===== src/rtl/monitor_event_scheduler.sv =====
// monitor_event_scheduler: buffers input events in a small FIFO, raises periodic
// deadline ticks from a free-running counter, and issues one evaluation at a
// time to the downstream stream monitor, pulsing eval_done when its outputs are valid.
module monitor_event_scheduler #(
  parameter int DATA_W        = 32,
  parameter int FIFO_DEPTH    = 4,
  parameter int PERIOD_CYCLES = 5000,
  parameter int PIPE_LAT      = 3
) (
  input  logic                          clk,
  input  logic                          rst,
  input  logic                          en,
  input  logic [DATA_W-1:0]             x,
  input  logic                          new_x,
  output logic [DATA_W-1:0]             mon_x,
  output logic                          mon_new_x,
  output logic                          mon_tick,
  output logic                          mon_en,
  output logic                          eval_done,
  output logic                          busy,
  output logic [$clog2(FIFO_DEPTH):0]   fifo_level,
  output logic                          overflow,
  output logic                          missed_deadline
);

  localparam int AW    = $clog2(FIFO_DEPTH);
  localparam int LVL_W = AW + 1;
  localparam int CNT_W = (PERIOD_CYCLES > 1) ? $clog2(PERIOD_CYCLES) : 1;
  localparam int LAT_W = (PIPE_LAT > 1) ? $clog2(PIPE_LAT) : 1;

  typedef enum logic [1:0] {IDLE = 2'd0, ISSUE = 2'd1, WAIT = 2'd2} state_t;

  state_t              state_q, state_d;
  logic [DATA_W-1:0]   mem_q [FIFO_DEPTH];
  logic [AW-1:0]       wr_ptr_q, wr_ptr_d;
  logic [AW-1:0]       rd_ptr_q, rd_ptr_d;
  logic [LVL_W-1:0]    level_q, level_d;
  logic [CNT_W-1:0]    cnt_q, cnt_d;
  logic [LAT_W-1:0]    lat_q, lat_d;
  logic                tick_pending_q, tick_pending_d;
  logic [DATA_W-1:0]   mon_x_q, mon_x_d;
  logic                mon_new_x_q, mon_new_x_d;
  logic                mon_tick_q, mon_tick_d;
  logic                overflow_q, overflow_d;
  logic                missed_q, missed_d;

  logic fifo_nonempty, fifo_full, wrap, lat_last, work_pending;
  logic do_push, do_pop, push_ok, start_issue, consume_tick;

  assign fifo_nonempty = (level_q != '0);
  assign fifo_full     = (level_q == LVL_W'(FIFO_DEPTH));
  assign wrap          = (cnt_q == CNT_W'(PERIOD_CYCLES - 1));
  assign lat_last      = (lat_q == LAT_W'(PIPE_LAT - 1));
  assign work_pending  = fifo_nonempty | tick_pending_q;
  // The event captured at issue is popped at the end of the ISSUE cycle.
  assign do_pop        = en && (state_q == ISSUE) && mon_new_x_q;
  assign do_push       = en && new_x;
  assign push_ok       = do_push && (!fifo_full || do_pop);
  // Issue fields are loaded on the edge that enters ISSUE so they are valid with mon_en.
  assign start_issue   = en && (state_d == ISSUE) && (state_q != ISSUE);
  // Only a tick actually captured by this issue is consumed; a tick raised on the
  // entry edge itself stays pending for the next evaluation.
  assign consume_tick  = (state_q == ISSUE) && mon_tick_q;

  // State and datapath registers, asynchronous active-low reset.
  always_ff @(posedge clk or negedge rst) begin
    if (!rst) begin
      state_q        <= IDLE;
      wr_ptr_q       <= '0;
      rd_ptr_q       <= '0;
      level_q        <= '0;
      cnt_q          <= '0;
      lat_q          <= '0;
      tick_pending_q <= 1'b0;
      mon_x_q        <= '0;
      mon_new_x_q    <= 1'b0;
      mon_tick_q     <= 1'b0;
      overflow_q     <= 1'b0;
      missed_q       <= 1'b0;
    end else begin
      state_q        <= state_d;
      wr_ptr_q       <= wr_ptr_d;
      rd_ptr_q       <= rd_ptr_d;
      level_q        <= level_d;
      cnt_q          <= cnt_d;
      lat_q          <= lat_d;
      tick_pending_q <= tick_pending_d;
      mon_x_q        <= mon_x_d;
      mon_new_x_q    <= mon_new_x_d;
      mon_tick_q     <= mon_tick_d;
      overflow_q     <= overflow_d;
      missed_q       <= missed_d;
    end
  end

  // Event buffer storage; cleared on reset so discarded events cannot reappear.
  always_ff @(posedge clk or negedge rst) begin
    if (!rst) begin
      for (int i = 0; i < FIFO_DEPTH; i++) mem_q[i] <= '0;
    end else if (push_ok) begin
      mem_q[wr_ptr_q] <= x;
    end
  end

  // Next-state logic; the last WAIT cycle chains straight into ISSUE when work is queued.
  always_comb begin
    state_d = state_q;
    if (en) begin
      case (state_q)
        IDLE:    if (work_pending) state_d = ISSUE;
        ISSUE:   state_d = WAIT;
        WAIT:    if (lat_last) state_d = work_pending ? ISSUE : IDLE;
        default: state_d = IDLE;
      endcase
    end
  end

  // Datapath next values: FIFO, period counter, tick bookkeeping, latency counter, issue fields.
  always_comb begin
    wr_ptr_d       = wr_ptr_q;
    rd_ptr_d       = rd_ptr_q;
    level_d        = level_q;
    cnt_d          = cnt_q;
    lat_d          = lat_q;
    tick_pending_d = tick_pending_q;
    mon_x_d        = mon_x_q;
    mon_new_x_d    = mon_new_x_q;
    mon_tick_d     = mon_tick_q;
    overflow_d     = overflow_q;
    missed_d       = missed_q;
    if (en) begin
      cnt_d = wrap ? '0 : cnt_q + CNT_W'(1);
      if (wrap) begin
        if (tick_pending_q && !consume_tick) missed_d = 1'b1;
        tick_pending_d = 1'b1;
      end else if (consume_tick) begin
        tick_pending_d = 1'b0;
      end
      if (do_push && fifo_full && !do_pop) overflow_d = 1'b1;
      if (push_ok) wr_ptr_d = wr_ptr_q + AW'(1);
      if (do_pop)  rd_ptr_d = rd_ptr_q + AW'(1);
      case ({push_ok, do_pop})
        2'b10:   level_d = level_q + LVL_W'(1);
        2'b01:   level_d = level_q - LVL_W'(1);
        default: level_d = level_q;
      endcase
      lat_d = ((state_q == WAIT) && !lat_last) ? lat_q + LAT_W'(1) : '0;
      if (start_issue) begin
        mon_new_x_d = fifo_nonempty;
        mon_tick_d  = tick_pending_q;
        if (fifo_nonempty) mon_x_d = mem_q[rd_ptr_q];
      end
    end
  end

  // Outputs: registered state, with the two strobes gated by en.
  always_comb begin
    mon_en          = en && (state_q == ISSUE);
    eval_done       = en && (state_q == WAIT) && lat_last;
    busy            = (state_q != IDLE);
    mon_x           = mon_x_q;
    mon_new_x       = mon_new_x_q;
    mon_tick        = mon_tick_q;
    fifo_level      = level_q;
    overflow        = overflow_q;
    missed_deadline = missed_q;
  end

endmodule


===== config.mk =====
export PLATFORM = ihp-sg13g2
export DESIGN_NAME = monitor_event_scheduler
export DESIGN_NICKNAME = d
export VERILOG_FILES = /design/src/rtl/monitor_event_scheduler.sv
export SDC_FILE = /design/constraint.sdc
export NUM_CORES = 1
export LEC_CHECK = 0
export ABC_AREA = 0
export BUFFER_PORTS_ARGS = -buffer_cell sg13g2_buf_4
export CORE_ASPECT_RATIO = 0.8
export CORE_MARGIN = 18
export CORE_UTILIZATION = 45
export DETAILED_ROUTE_END_ITERATION = 6
export GPL_ROUTABILITY_DRIVEN = 1
export PLACE_DENSITY = 0.65
export SYNTH_ARGS = -nofsm -noshare
export SYNTH_HDL_FRONTEND = slang
export SYNTH_SLANG_ARGS = --single-unit

===== constraint.sdc =====
create_clock -name clk -period 2 [get_ports clk]
set_input_delay 0.3 -clock clk [delete_from_list [all_inputs] [get_ports clk]]
set_output_delay 0.3 -clock clk [all_outputs]
set_load 0.02 [all_outputs]

; ---- Yosys cells after proc, flatten, opt, wreduce, memory -nomap -nowiden
; Cells that the tools add are included.
[word_totals]
register_bits = 189
inputBits = 36
out_inout_bits = 42
elab_cells = 85
[op_classes]
add_sub_neg = 6
magnitude_cmp = 3
n_eq_ne = 9
mux = 16
bitwise_logic = 3
reduce_logical = 32
[op_table]
columns = op, count
row1 = bitwise mux 128 bit, 1
row2 = 2-to-1 mux 32 bit, 3
row3 = binary-select mux 32 bit (select 2 bit), 1
row4 = demux 32 bit (select 2 bit), 1
row5 = logical AND 1 bit, 14
row6 = "adder 13 x 1 -> 13 bit, second input constant", 1
row7 = "equality test 13 bit, second input constant", 1
row8 = 2-to-1 mux 13 bit, 1
row9 = AND reduction 2 bit, 6
row10 = 2-to-1 mux 2 bit, 4
row11 = "adder 2 x 1 -> 2 bit, second input constant", 3
row12 = "equality test 2 x 1 -> 1 bit, second input constant", 3
row13 = "equality test 2 bit, second input constant", 3
row14 = "greater-or-equal comparator 3 bit, second input constant", 2
row15 = NOT 2 -> 3 bit, 2
row16 = one-hot mux 2 bit (3 select lines), 1
row17 = one-hot mux 3 bit (2 select lines), 1
row18 = AND reduction 3 bit, 2
row19 = nonzero test 2 bit, 3
row20 = zero test 1 bit, 4
row21 = "adder 3 x 1 -> 3 bit, second input constant", 1
row22 = "equality test 3 bit, second input constant", 1
row23 = "< comparator 3 x 1 -> 1 bit, second input constant", 1
row24 = 2-to-1 mux 1 bit, 3
row25 = other kinds (6), 6

; ---- Longest topological paths before layout
; Gate-level depths: netlist (run 1).
[logic_depth]
ltp_word = 10
mapped_depth = 8
mapped_depth_nobuf = 4

; ---- Worst setup path before layout (run 1)
; Ideal clock, no wire load.
[synth_timing]
path_kind = input port to flip-flop
from = input port en
to = register mem_q[100] (netlist name)
t_arrival_ns = 1.082
slack_ns = 0.796
cell_stages = 8
path_buffers = 4
cell_sequence = buf_16 and2_2 and2_1 buf_8 o21ai_1 buf_8 buf_16 mux2_1
[synth_between]
elab_chain_len = 4
elab_cells_between_ends = 5
classes_between = reduce/logical: 5
[synth_rtl]
columns = item, line
row1 = start: declaration, 12  ; input logic en,
row2 = logical AND 1 bit (2 in a row), 56  ; assign do_pop = en && (state_q == ISSUE) && mon_new_x_q;
row3 = logical OR 1 bit, 58  ; assign push_ok = do_push && (!fifo_full || do_pop);
row4 = logical AND 1 bit (*), 58
row5 = end signal: indexed assignment, 101  ; mem_q[wr_ptr_q] <= x;
row6 = end: declaration, 34  ; logic [DATA_W-1:0] mem_q [FIFO_DEPTH];
; Mark *: on every way between the ends. The rest lies on a longest branch, timed or not.
; A chain may end at the register's enable or synchronous reset.

; ---- Worst setup path after layout (run 1)
[layout_timing]
from = register level_q[0] (netlist: fifo_level[0])
to = register mem_q[126] (netlist name)
[layout_between]
elab_chain_len = 4
[layout_rtl]
columns = item, line
row1 = start: declaration, 37  ; logic [LVL_W-1:0] level_q, level_d;
row2 = start signal: assignment, 84  ; level_q <= level_d;
row3 = equality test 3 bit, 51  ; assign fifo_full = (level_q == LVL_W'(FIFO_DEPTH));
row4 = zero test 1 bit, 58
row5 = logical OR 1 bit, 58
row6 = logical AND 1 bit, 58
; No other way between the ends.

==> results of run 1 <==
## layout make-up
| class | count | area (um2) |
|---|---|---|
| Clock buffer | 49 | 1500 |
| Inverter | 12 | 65.3 |
| Clock inverter | 3 | 16.3 |
| Fill cell | 1650 | 15700 |
| Timing Repair Buffer | 145 | 1670 |
| Multi-Input combinational cell | 296 | 5200 |
| Sequential cell | 189 | 9260 |
## through the flow
stage	setup WS, ns	cells	power, W	hold WS, ns	util, %
2_1_floorplan	0.796	533	0.0109	0.269	-
3_3_place_gp	0.363	642	0.0118	0.282	48.4
3_5_place_dp	0.315	642	0.0120	0.283	48.4
4_1_cts	0.422	694	0.0155	0.110	52.9
5_1_grt	0.313	694	0.0160	0.107	52.9
6_report	0.430	694	0.0154	0.137	52.9
## per-layer routing
layer   track usage, %  share of wire [%]
Metal2            15.9                 52
Metal5               0                  0
Metal3            11.8                 47
Metal4               0               0.85
## worst max-delay path, stage by stage, from the launching register on
cell,delay [ns]
dfrbpq_1,0.24
nor2_2,0.10
nand2_1,0.16
o21ai_1,0.42
buf_1,0.32
mux2_1,0.22
## cells in the final DEF, fill, tap and decap left out, drive strengths merged
cell    Yosys  layout
a21o        4       4
a21oi       9       9
a221oi      1       1
a22oi       2       2
and2        6       6
and3        1       1
buf        36     194
dfrbpq    189     189
inv        12      15
mux2      160     160
mux4       32      32
nand2      13      13
nand2b      5       5
nand3       6       6
nand4       5       5
nor2       10      10
nor2b       3       3
nor3        9       9
nor4        3       3
o21ai       7       7
or2         1       1
xnor2      17      17
xor2        2       2
## power groups by stage
stage                     Clock (W)  Sequential (W)  Combinational [W]
after global placement            0         0.00828            0.00355
after floorplan                   0         0.00823            0.00266
final                       0.00351         0.00828            0.00360
after CTS                   0.00355         0.00831            0.00364
after detailed placement          0         0.00834            0.00362
after global routing        0.00370         0.00844            0.00385
## state kept, by name, indices dropped and copies added (netlist names)
signal	flops
mem_q	128
mon_x	32
cnt_q	13
fifo_level	3
lat_q	2
rd_ptr_q	2
state_q	2
wr_ptr_q	2
missed_deadline	1
mon_new_x	1
mon_tick	1
overflow	1
tick_pending_q	1
## worst max path at each step
| stage | startpoint | endpoint | depth (start not counted) |
|---|---|---|---|
| 2_1_floorplan | en | mem_q[100] | 8 |
| 3_3_place_gp | en | mem_q[79] | 6 |
| 3_5_place_dp | en | mem_q[79] | 6 |
| 4_1_cts | fifo_level[0] | mem_q[81] | 5 |
| 5_1_grt | fifo_level[0] | mem_q[108] | 5 |
| 6_report | fifo_level[0] | mem_q[126] | 5 |
## cell families (layout without fill, tap and decap cells)
family,Yosys count,in the layout,share of synthesized area [%]
XOR/XNOR,19,19,1.80
AND/OR/NAND/NOR,62,62,3.67
buffers and inverters,48,209,5.81
multiplexers,192,192,26.9
flip-flops,189,189,60.3
AO/OA/AOI/OAI,23,23,1.55
==> flow_metrics.env, run 1 <==
export IMPL_die_h_um=201
export IMPL_vias=4685
export IMPL_setup_violations=0
export IMPL_hold_start="x[5]"
export IMPL_postSynthAreaPerCell_um2=28.8
export IMPL_cts_max_level=5
export IMPL_irDropWorstVdd_mv=10.5
export IMPL_synthCells=533
export IMPL_overflow=0
export IMPL_worst_setup_path_start_kind="flop"
export IMPL_clock_sinks=189
export IMPL_crit_arrival_ns=1.82
export IMPL_fin_skew_ns=0.00433
export IMPL_fmax_mhz=637
export IMPL_cp_max_fo=8
export IMPL_seq_area_frac_synth_pct=60.3
export IMPL_synth_cell_types=34
export IMPL_drv_fanout=1
export IMPL_synth_area_leaders="dfrbpq_1 (60%), mux2_1 (19%), mux4_1 (7.9%)"
export IMPL_post_dp_hpwl_um=18200
export IMPL_ys_dominant_reg_cell="dfrbpq_1"
export IMPL_finalNetCount=729
export IMPL_port_buffers=77
export IMPL_period_needed_ns=1.57
export IMPL_dr_pass1_iters=4
export IMPL_pwr_share_clk_pct=22.8
export IMPL_synthesis_nets=569
export IMPL_synth_seq_cells=189
export IMPL_taps=0
export IMPL_place_area_um2=16200
export IMPL_dr_wl_metal3_um=11700
export IMPL_p_comb_share_pct=23.4
export IMPL_yosysTopAreaCellShare_pct=60.3
export IMPL_clk_latency_ns=0.37
export IMPL_routedWlPerCell_um=35.4
export IMPL_netSwitchingFraction_pct=20.4
export IMPL_report_final_slew_viol_count=0
export IMPL_wl_metal4_um=210
export IMPL_gp_congestion=0.482
export IMPL_cts_root_buf="buf_8"
export IMPL_antenna_found_initial=0
export IMPL_hold_path_endpoint="mem_q[69]"
export IMPL_clk_pin_slew_ns=0.03
export IMPL_cts_resized=0
export IMPL_via_per_inst=6.75
export IMPL_synth_cell_area_um2=15400
export IMPL_core_area_um2=33500
export IMPL_max_cap_violations=0
export IMPL_start_util_pct=45.9
export IMPL_yosysMostFrequentCell="dfrbpq_1"
export IMPL_ant_nets=0
export IMPL_p_seq_share_pct=53.8
export IMPL_r2r_start="fifo_level[0]"
export IMPL_grt_max_degree=17
export IMPL_final_cell_area_um2=17700
export IMPL_crit_required_ns=2.25
export IMPL_postCtsHoldBufs=0
export IMPL_maxSlewHeadroom_pct=78.7
export IMPL_syn_to_final_growth_pct=15.4
export IMPL_reg2reg_slack_ns=0.43
export IMPL_setup_tns_ns=0
export IMPL_grt_pass1_wl_um=38000
export IMPL_p_per_area_nw_per_um2=869
export IMPL_yosys_top_cells_count="dfrbpq_1 (189), mux2_1 (158), mux4_1 (32)"
export IMPL_postCtsSetupRepairBufs=0
export IMPL_drive_gt1_share_pct=21.5
export IMPL_drtIter0Drc=147
export IMPL_p_int_w=0.0123
export IMPL_die_area_um2=48800
export IMPL_worst_pin_slew_ns=0.535
export IMPL_cts_path_max_buffers=3
export IMPL_crit_reg2reg_capture="mem_q[126]"
export IMPL_endpoint_kind="flop"
export IMPL_period_share_pct=78.5
export IMPL_finalHoldViolations=0
export IMPL_yosysWarnings=1
export IMPL_pin_count=78
export IMPL_violations="fanout limit"
export IMPL_cts_buffers=49
export IMPL_path_class="reg -> reg"
export IMPL_drc=0
export IMPL_hold_path_class="in -> reg"
export IMPL_ff2ff_path_depth=5
export IMPL_hold_depth=2
export IMPL_p_switching_w=0.00313
export IMPL_grt_use_total_pct=6.81
export IMPL_num_antenna_cells=0
export IMPL_grt_pass1_vias=5321
export IMPL_wl_metal2_um=12700
export IMPL_dieWidth_um=243
export IMPL_synth_largest_area_cell="dfrbpq_1"
export IMPL_rows=43
export IMPL_wl_um=24600
export IMPL_status="finished with violations"
export IMPL_p_leak_nw=1140
export IMPL_rsz0062_at_grt="no"
export IMPL_cts_tree="done"
No activity file was read; power rests on OpenSTA's default activity.
==> run 2: changes to the inputs <==
Clock period 2 ns to 1.6 ns, I/O delays scaled along.
==> run 2 against run 1 <==
The flow still finishes with violations (fanout limit). Via count fell by 0.55%. Power increased by 25%. Count of clock-buffer cells in the layout is the same. Sequential share of layout area is 0.32 points lower. Critical endpoint is now mem_q[15]. Hold slack lost 0.067 ns. First-iteration DRC count increased by 20%. Final cell count up 1.4%. Critical path depth is the same. Largest cell class unchanged. Global-route usage rose by 0.23 points. Clock skew up 0.0011 ns.
==> flow_metrics.env, run 2 (same netlist as run 1, synthesis figures left out) <==
export IMPL_path_cells="nor2b_2, nand2_2, a21oi_2, buf_2, mux2_1"
export IMPL_critical_path_max_stage_delay_ns=0.24
export IMPL_finalHoldViolations=0
export IMPL_cts_buffers=49
export IMPL_hold_path_endpoint="mem_q[9]"
export IMPL_finalNetCount=739
export IMPL_final_cell_mix="dfrbpq_1 (189), mux2_1 (158), buf_4 (83)"
export IMPL_antenna_found_initial=0
export IMPL_cts_tree="done"
export IMPL_worst_pin_slew_ns=0.319
export IMPL_cp_max_fo=8
export IMPL_clock_sinks=189
export IMPL_postCtsSetupRepairBufs=0
export IMPL_report_final_slew_viol_count=0
export IMPL_fmax_mhz=740
export IMPL_setup_ws_ns=0.248
export IMPL_vias=4659
export IMPL_pin_count=78
export IMPL_start_util_pct=45.9
export IMPL_pwr_share_clk_pct=22.8
export IMPL_p_seq_share_pct=53.8
export IMPL_r2r_start="state_q[0]"
export IMPL_p_int_w=0.0153
export IMPL_rows=43
export IMPL_p_comb_share_pct=23.3
export IMPL_maxSlewHeadroom_pct=87.3
export IMPL_core_area_um2=33500
export IMPL_violations="fanout limit"
export IMPL_setup_tns_ns=0
export IMPL_p_switching_w=0.00391
export IMPL_cts_resized=0
export IMPL_largest_register_ffs=128
export IMPL_worst_setup_path_start_kind="flop"
export IMPL_wl_um=24700
export IMPL_ant_nets=0
export IMPL_layout_commonest_cell="dfrbpq_1"
export IMPL_grt_use_total_pct=7.04
export IMPL_max_cap_violations=0
export IMPL_drtIter0Drc=177
export IMPL_fin_skew_ns=0.00539
export IMPL_hold_path_class="in -> reg"
export IMPL_grt_max_degree=17
export IMPL_cp_startpoint="state_q[0]"
export IMPL_setup_violations=0
export IMPL_die_area_um2=48800
export IMPL_period_share_pct=84.5
export IMPL_gp_congestion=0.485
export IMPL_postCtsHoldBufs=0
export IMPL_crit_arrival_ns=1.60
export IMPL_drive_gt1_share_pct=22.0
export IMPL_cts_root_buf="buf_8"
export IMPL_reg2reg_slack_ns=0.25
export IMPL_die_h_um=201
export IMPL_taps=0
export IMPL_post_dp_hpwl_um=18700
export IMPL_routedWlPerCell_um=35.1
export IMPL_grt_pass1_vias=5334
export IMPL_final_util_pct=53.3
export IMPL_crit_reg2reg_capture="mem_q[15]"
export IMPL_p_per_area_nw_per_um2=1080
export IMPL_ff2ff_path_depth=5
export IMPL_drc=0
export IMPL_clk_pin_slew_ns=0.03
export IMPL_rsz0062_at_grt="no"
export IMPL_overflow=0
export IMPL_hold_depth=2
export IMPL_netSwitchingFraction_pct=20.3
export IMPL_irDropWorstVdd_mv=9.81
export IMPL_crit_path_top_delay_cell="a21oi_2"
export IMPL_cts_path_max_buffers=3
export IMPL_dr_pass1_iters=4
export IMPL_cts_max_level=5
export IMPL_p_leak_nw=1130
export IMPL_status="finished with violations"
export IMPL_syn_to_final_growth_pct=16.1
export IMPL_dp_slack_ns=0.199
export IMPL_top_register="mem_q"
export IMPL_port_buffers=77
export IMPL_crit_required_ns=1.84
export IMPL_drv_fanout=1
export IMPL_clk_latency_ns=0.37
export IMPL_endpoint_kind="flop"
export IMPL_dieWidth_um=243
export IMPL_period_needed_ns=1.35
export IMPL_via_per_inst=6.62
export IMPL_num_antenna_cells=0
export IMPL_path_class="reg -> reg"
export IMPL_hold_start="x[9]"
export IMPL_grt_pass1_wl_um=39100
## run 2: cell type report
class | instances | area [um2]
multi-input combinational | 296 | 5200
fill | 1705 | 15600
clock inverter | 3 | 16.3
sequential | 189 | 9260
clock buffer | 49 | 1500
inverter | 12 | 65.3
timing repair buffer | 155 | 1780
## run 2: how the worst max path moves through the flow
stage	slack, ns	cells after the start	endpoint
global placement	0.21	7	mem_q[103]
CTS	0.21	5	mem_q[15]
global route	0.13	5	mem_q[15]
floorplan	0.46	8	mem_q[100]
detailed placement	0.20	6	mem_q[15]
finish	0.25	5	mem_q[15]
## run 2: critical path: cells and delay by family (launching register included)
| family | cells | cell delay, ns |
|---|---|---|
| compound gates | 1 | 0.24 |
| buf+inv | 1 | 0.24 |
| flops | 1 | 0.23 |
| mux | 1 | 0.20 |
| simple gates | 2 | 0.32 |
## run 2: power by group through the flow
stage | clock (W) | combinational [W] | sequential [W]
6_report | 0.00440 | 0.00449 | 0.0104
5_1_grt | 0.00466 | 0.00485 | 0.0106
4_1_cts | 0.00445 | 0.00457 | 0.0104
3_5_place_dp | 0 | 0.00455 | 0.0104
3_3_place_gp | 0 | 0.00448 | 0.0104
2_1_floorplan | 0 | 0.00332 | 0.0103
## run 2: per-stage QoR
stage | total power, W | cell area, um2 | hold WS (ns) | instances
after floorplan | 0.0136 | 15400 | 0.269 | 533
after global placement | 0.0148 | 16300 | 0.283 | 652
after detailed placement | 0.0150 | 16300 | 0.285 | 652
after CTS | 0.0194 | 17800 | 0.0407 | 704
after global routing | 0.0201 | 17800 | 0.0363 | 704
final | 0.0192 | 17800 | 0.0702 | 704
## run 2: layer usage
layer,global-route usage (%),wire (um)
Metal5,0,0
Metal4,0,118
Metal3,11.8,11600
Metal2,16.9,13000
==> run 3: changes to the inputs <==
Settings changed: ABC_AREA 0 to 1, PLACE_DENSITY 0.65 to default.
Clock period 1.6 ns to 1.3 ns, I/O delays scaled along.
==> run 3 against run 2 <==
The flow still finishes with violations (fanout limit). Clock skew about the same. Global-route usage increased by 1.1 points. Sequential share of layout area decreased by 7.0 points. Largest cell class unchanged. Highest routed layer unchanged. Wire length increased by 27%. Critical path depth increased by 5. First-iteration DRC count increased by 95%. Via count increased by 59%.
==> flow_metrics.env, run 3 <==
export IMPL_gp_congestion=0.480
export IMPL_cp_startpoint="state_q[0]"
export IMPL_top_register="mem_q"
export IMPL_synth_area_leaders="dfrbpq_1 (57%), o21ai_1 (11%), nand2_1 (11%)"
export IMPL_die_h_um=207
export IMPL_crit_required_ns=1.55
export IMPL_rows=44
export IMPL_syn_to_final_growth_pct=25.9
export IMPL_cts_root_buf="buf_8"
export IMPL_p_switching_w=0.00620
export IMPL_register_area_um2=9260
export IMPL_synthesis_nets=1064
export IMPL_report_final_slew_viol_count=0
export IMPL_ff2ff_path_depth=10
export IMPL_p_seq_share_pct=51.3
export IMPL_yosysWarnings=1
export IMPL_yosys_top_cells_count="nand2_1 (251), o21ai_1 (202), dfrbpq_1 (189)"
export IMPL_postSynthAreaPerCell_um2=15.9
export IMPL_instances_no_fill=1291
export IMPL_fin_skew_ns=0.00496
export IMPL_endpoint_kind="flop"
export IMPL_irDropWorstVdd_mv=39.1
export IMPL_drive_gt1_share_pct=19.1
export IMPL_rsz0062_at_grt="yes"
export IMPL_fillers=1856
export IMPL_final_util_pct=58.3
export IMPL_crit_arrival_ns=1.48
export IMPL_r2r_start="state_q[0]"
export IMPL_multi_input_area_um2=5620
export IMPL_hold_depth=3
export IMPL_pwr_share_clk_pct=22.7
export IMPL_cts_path_max_buffers=3
export IMPL_finalHoldViolations=0
export IMPL_synth_seq_cells=189
export IMPL_start_util_pct=46.3
export IMPL_port_buffers=77
export IMPL_grt_use_total_pct=8.18
export IMPL_ant_nets=0
export IMPL_drtIter0Drc=345
export IMPL_cts_max_level=5
export IMPL_via_per_inst=5.72
export IMPL_violations="fanout limit"
export IMPL_cp_top_family="simple AND/OR/NAND/NOR gates"
export IMPL_die_area_um2=51500
export IMPL_maxSlewHeadroom_pct=90.3
export IMPL_grt_pass1_vias=7902
export IMPL_p_per_area_nw_per_um2=1160
export IMPL_core_area_um2=35400
export IMPL_cts_tree="done"
export IMPL_cp_max_fo=8
export IMPL_final_cell_mix="nand2_1 (245), o21ai_1 (202), dfrbpq_1 (187)"
export IMPL_period_needed_ns=1.23
export IMPL_seq_area_frac_synth_pct=56.6
export IMPL_p_comb_share_pct=26.0
export IMPL_worst_pin_slew_ns=0.243
export IMPL_routedWlPerCell_um=24.3
export IMPL_dieWidth_um=249
export IMPL_synth_cell_area_um2=16400
export IMPL_crit_cells=10
export IMPL_p_int_w=0.0177
export IMPL_fmax_mhz=816
export IMPL_setup_tns_ns=0
export IMPL_wl_um=31300
export IMPL_overflow=0
export IMPL_crit_reg2reg_capture="mem_q[125]"
export IMPL_hold_path_class="in -> reg"
export IMPL_period_share_pct=94.3
export IMPL_grt_pass1_wl_um=50100
export IMPL_max_cap_violations=0
export IMPL_critical_path_max_stage_delay_ns=0.20
export IMPL_netSwitchingFraction_pct=25.9
export IMPL_cts_buffers=49
export IMPL_clk_pin_slew_ns=0.03
export IMPL_antenna_found_initial=0
export IMPL_clock_sinks=189
export IMPL_cpMostUsedCell="nand2_2"
export IMPL_final_cell_area_um2=20600
export IMPL_layout_commonest_cell="nand2_1"
export IMPL_dp_cells=1192
export IMPL_post_dp_hpwl_um=23100
export IMPL_place_area_um2=18100
export IMPL_drv_fanout=1
export IMPL_synth_cell_types=28
export IMPL_finalNetCount=1326
export IMPL_hold_worst_slack_ns=0.0128
export IMPL_synth_largest_area_cell="dfrbpq_1"
export IMPL_pin_count=78
export IMPL_p_leak_nw=1080
export IMPL_vias=7390
export IMPL_path_class="reg -> reg"
export IMPL_crit_path_top_delay_cell="dfrbpq_2"
export IMPL_largest_register_ffs=128
export IMPL_num_antenna_cells=0
export IMPL_drc=0
export IMPL_reg2reg_slack_ns=0.07
export IMPL_worst_setup_path_start_kind="flop"
export IMPL_grt_max_degree=17
export IMPL_yosysTopAreaCellShare_pct=56.6
export IMPL_ys_dominant_reg_cell="dfrbpq_1"
export IMPL_synthCells=1028
export IMPL_taps=0
export IMPL_path_cells="inv_4, nor3_2, nand2_2, a21oi_2, nand3_1, buf_8, inv_16, buf_16, nand2_2, nand2_2"
export IMPL_setup_violations=0
export IMPL_critPathBufInv=4
export IMPL_dr_pass1_iters=4
export IMPL_clk_latency_ns=0.37
export IMPL_status="finished with violations"
export IMPL_endpoint="mem_q[125]"
export IMPL_yosysMostFrequentCell="nand2_1"
## run 3: logic make-up (layout without fill, tap and decap cells)
kind of cell | after synthesis | count (layout) | share of synthesized area (%)
AO/OA/AOI/OAI | 243 | 243 | 13.5
XOR/XNOR | 13 | 13 | 1.15
flip-flops | 189 | 189 | 56.6
AND/OR/NAND/NOR | 395 | 395 | 19.5
buffers and inverters | 188 | 451 | 9.24
## run 3: layer usage
| metal | track usage, % | share of wire, % | wire, um | up-vias |
|---|---|---|---|---|
| Metal4 | 0.0428 | 1.7 | 522 | 0 |
| Metal3 | 14.4 | 47 | 14800 | 94 |
| Metal1 | - | - | - | 3996 |
| Metal2 | 18.8 | 51 | 16000 | 3300 |
| Metal5 | 0 | 0 | 0 | - |
## run 3: power by group through the flow
stage / clock network [W] / registers (W) / logic, W
global placement: 0 / 0.0123 / 0.00574
global route: 0.00574 / 0.0125 / 0.00698
detailed placement: 0 / 0.0123 / 0.00588
floorplan: 0 / 0.0123 / 0.00360
CTS: 0.00549 / 0.0123 / 0.00599
finish: 0.00543 / 0.0123 / 0.00622
## run 3: worst min-delay path by stage
stage / startpoint / end / slack (ns)
global route: x[13] / mem_q[109] / 0.005
detailed placement: cnt_q[2] / cnt_q[2] / 0.27
floorplan: cnt_q[2] / cnt_q[2] / 0.26
finish: x[13] / mem_q[109] / 0.01
global placement: cnt_q[2] / cnt_q[2] / 0.27
CTS: x[13] / mem_q[109] / 0.005
## run 3: stage by stage
stage          setup slack [ns]  total power [W]
6_report                 0.0743           0.0239
5_1_grt                 -0.0241           0.0252
4_1_cts                  0.0118           0.0237
3_5_place_dp             -0.163           0.0182
3_3_place_gp            -0.0101           0.0180
2_1_floorplan            0.0651           0.0159
## run 3: what timing repair did
action | in CTS | in global routing
hold buffers | 31 | 0
resized for setup | 2 | 56
setup buffers | 0 | 16
pin swaps | 0 | 7
setup endpoints to repair | 5 | 98
hold endpoints to repair | 40 | 0
## run 3: worst min-delay path, delay by kind of cell
kind	cells	cell delay, ns
AND/OR/NAND/NOR	2	0.07
buffers and inverters	1	0.07
## run 3: layout make-up
type	count	share of cell area (%)
clock inverters	3	0.0792
multi-input cells	651	27.3
flip-flops and latches	189	44.9
clock buffers	49	7.30
repair buffers	277	17.0
inverters	122	3.42
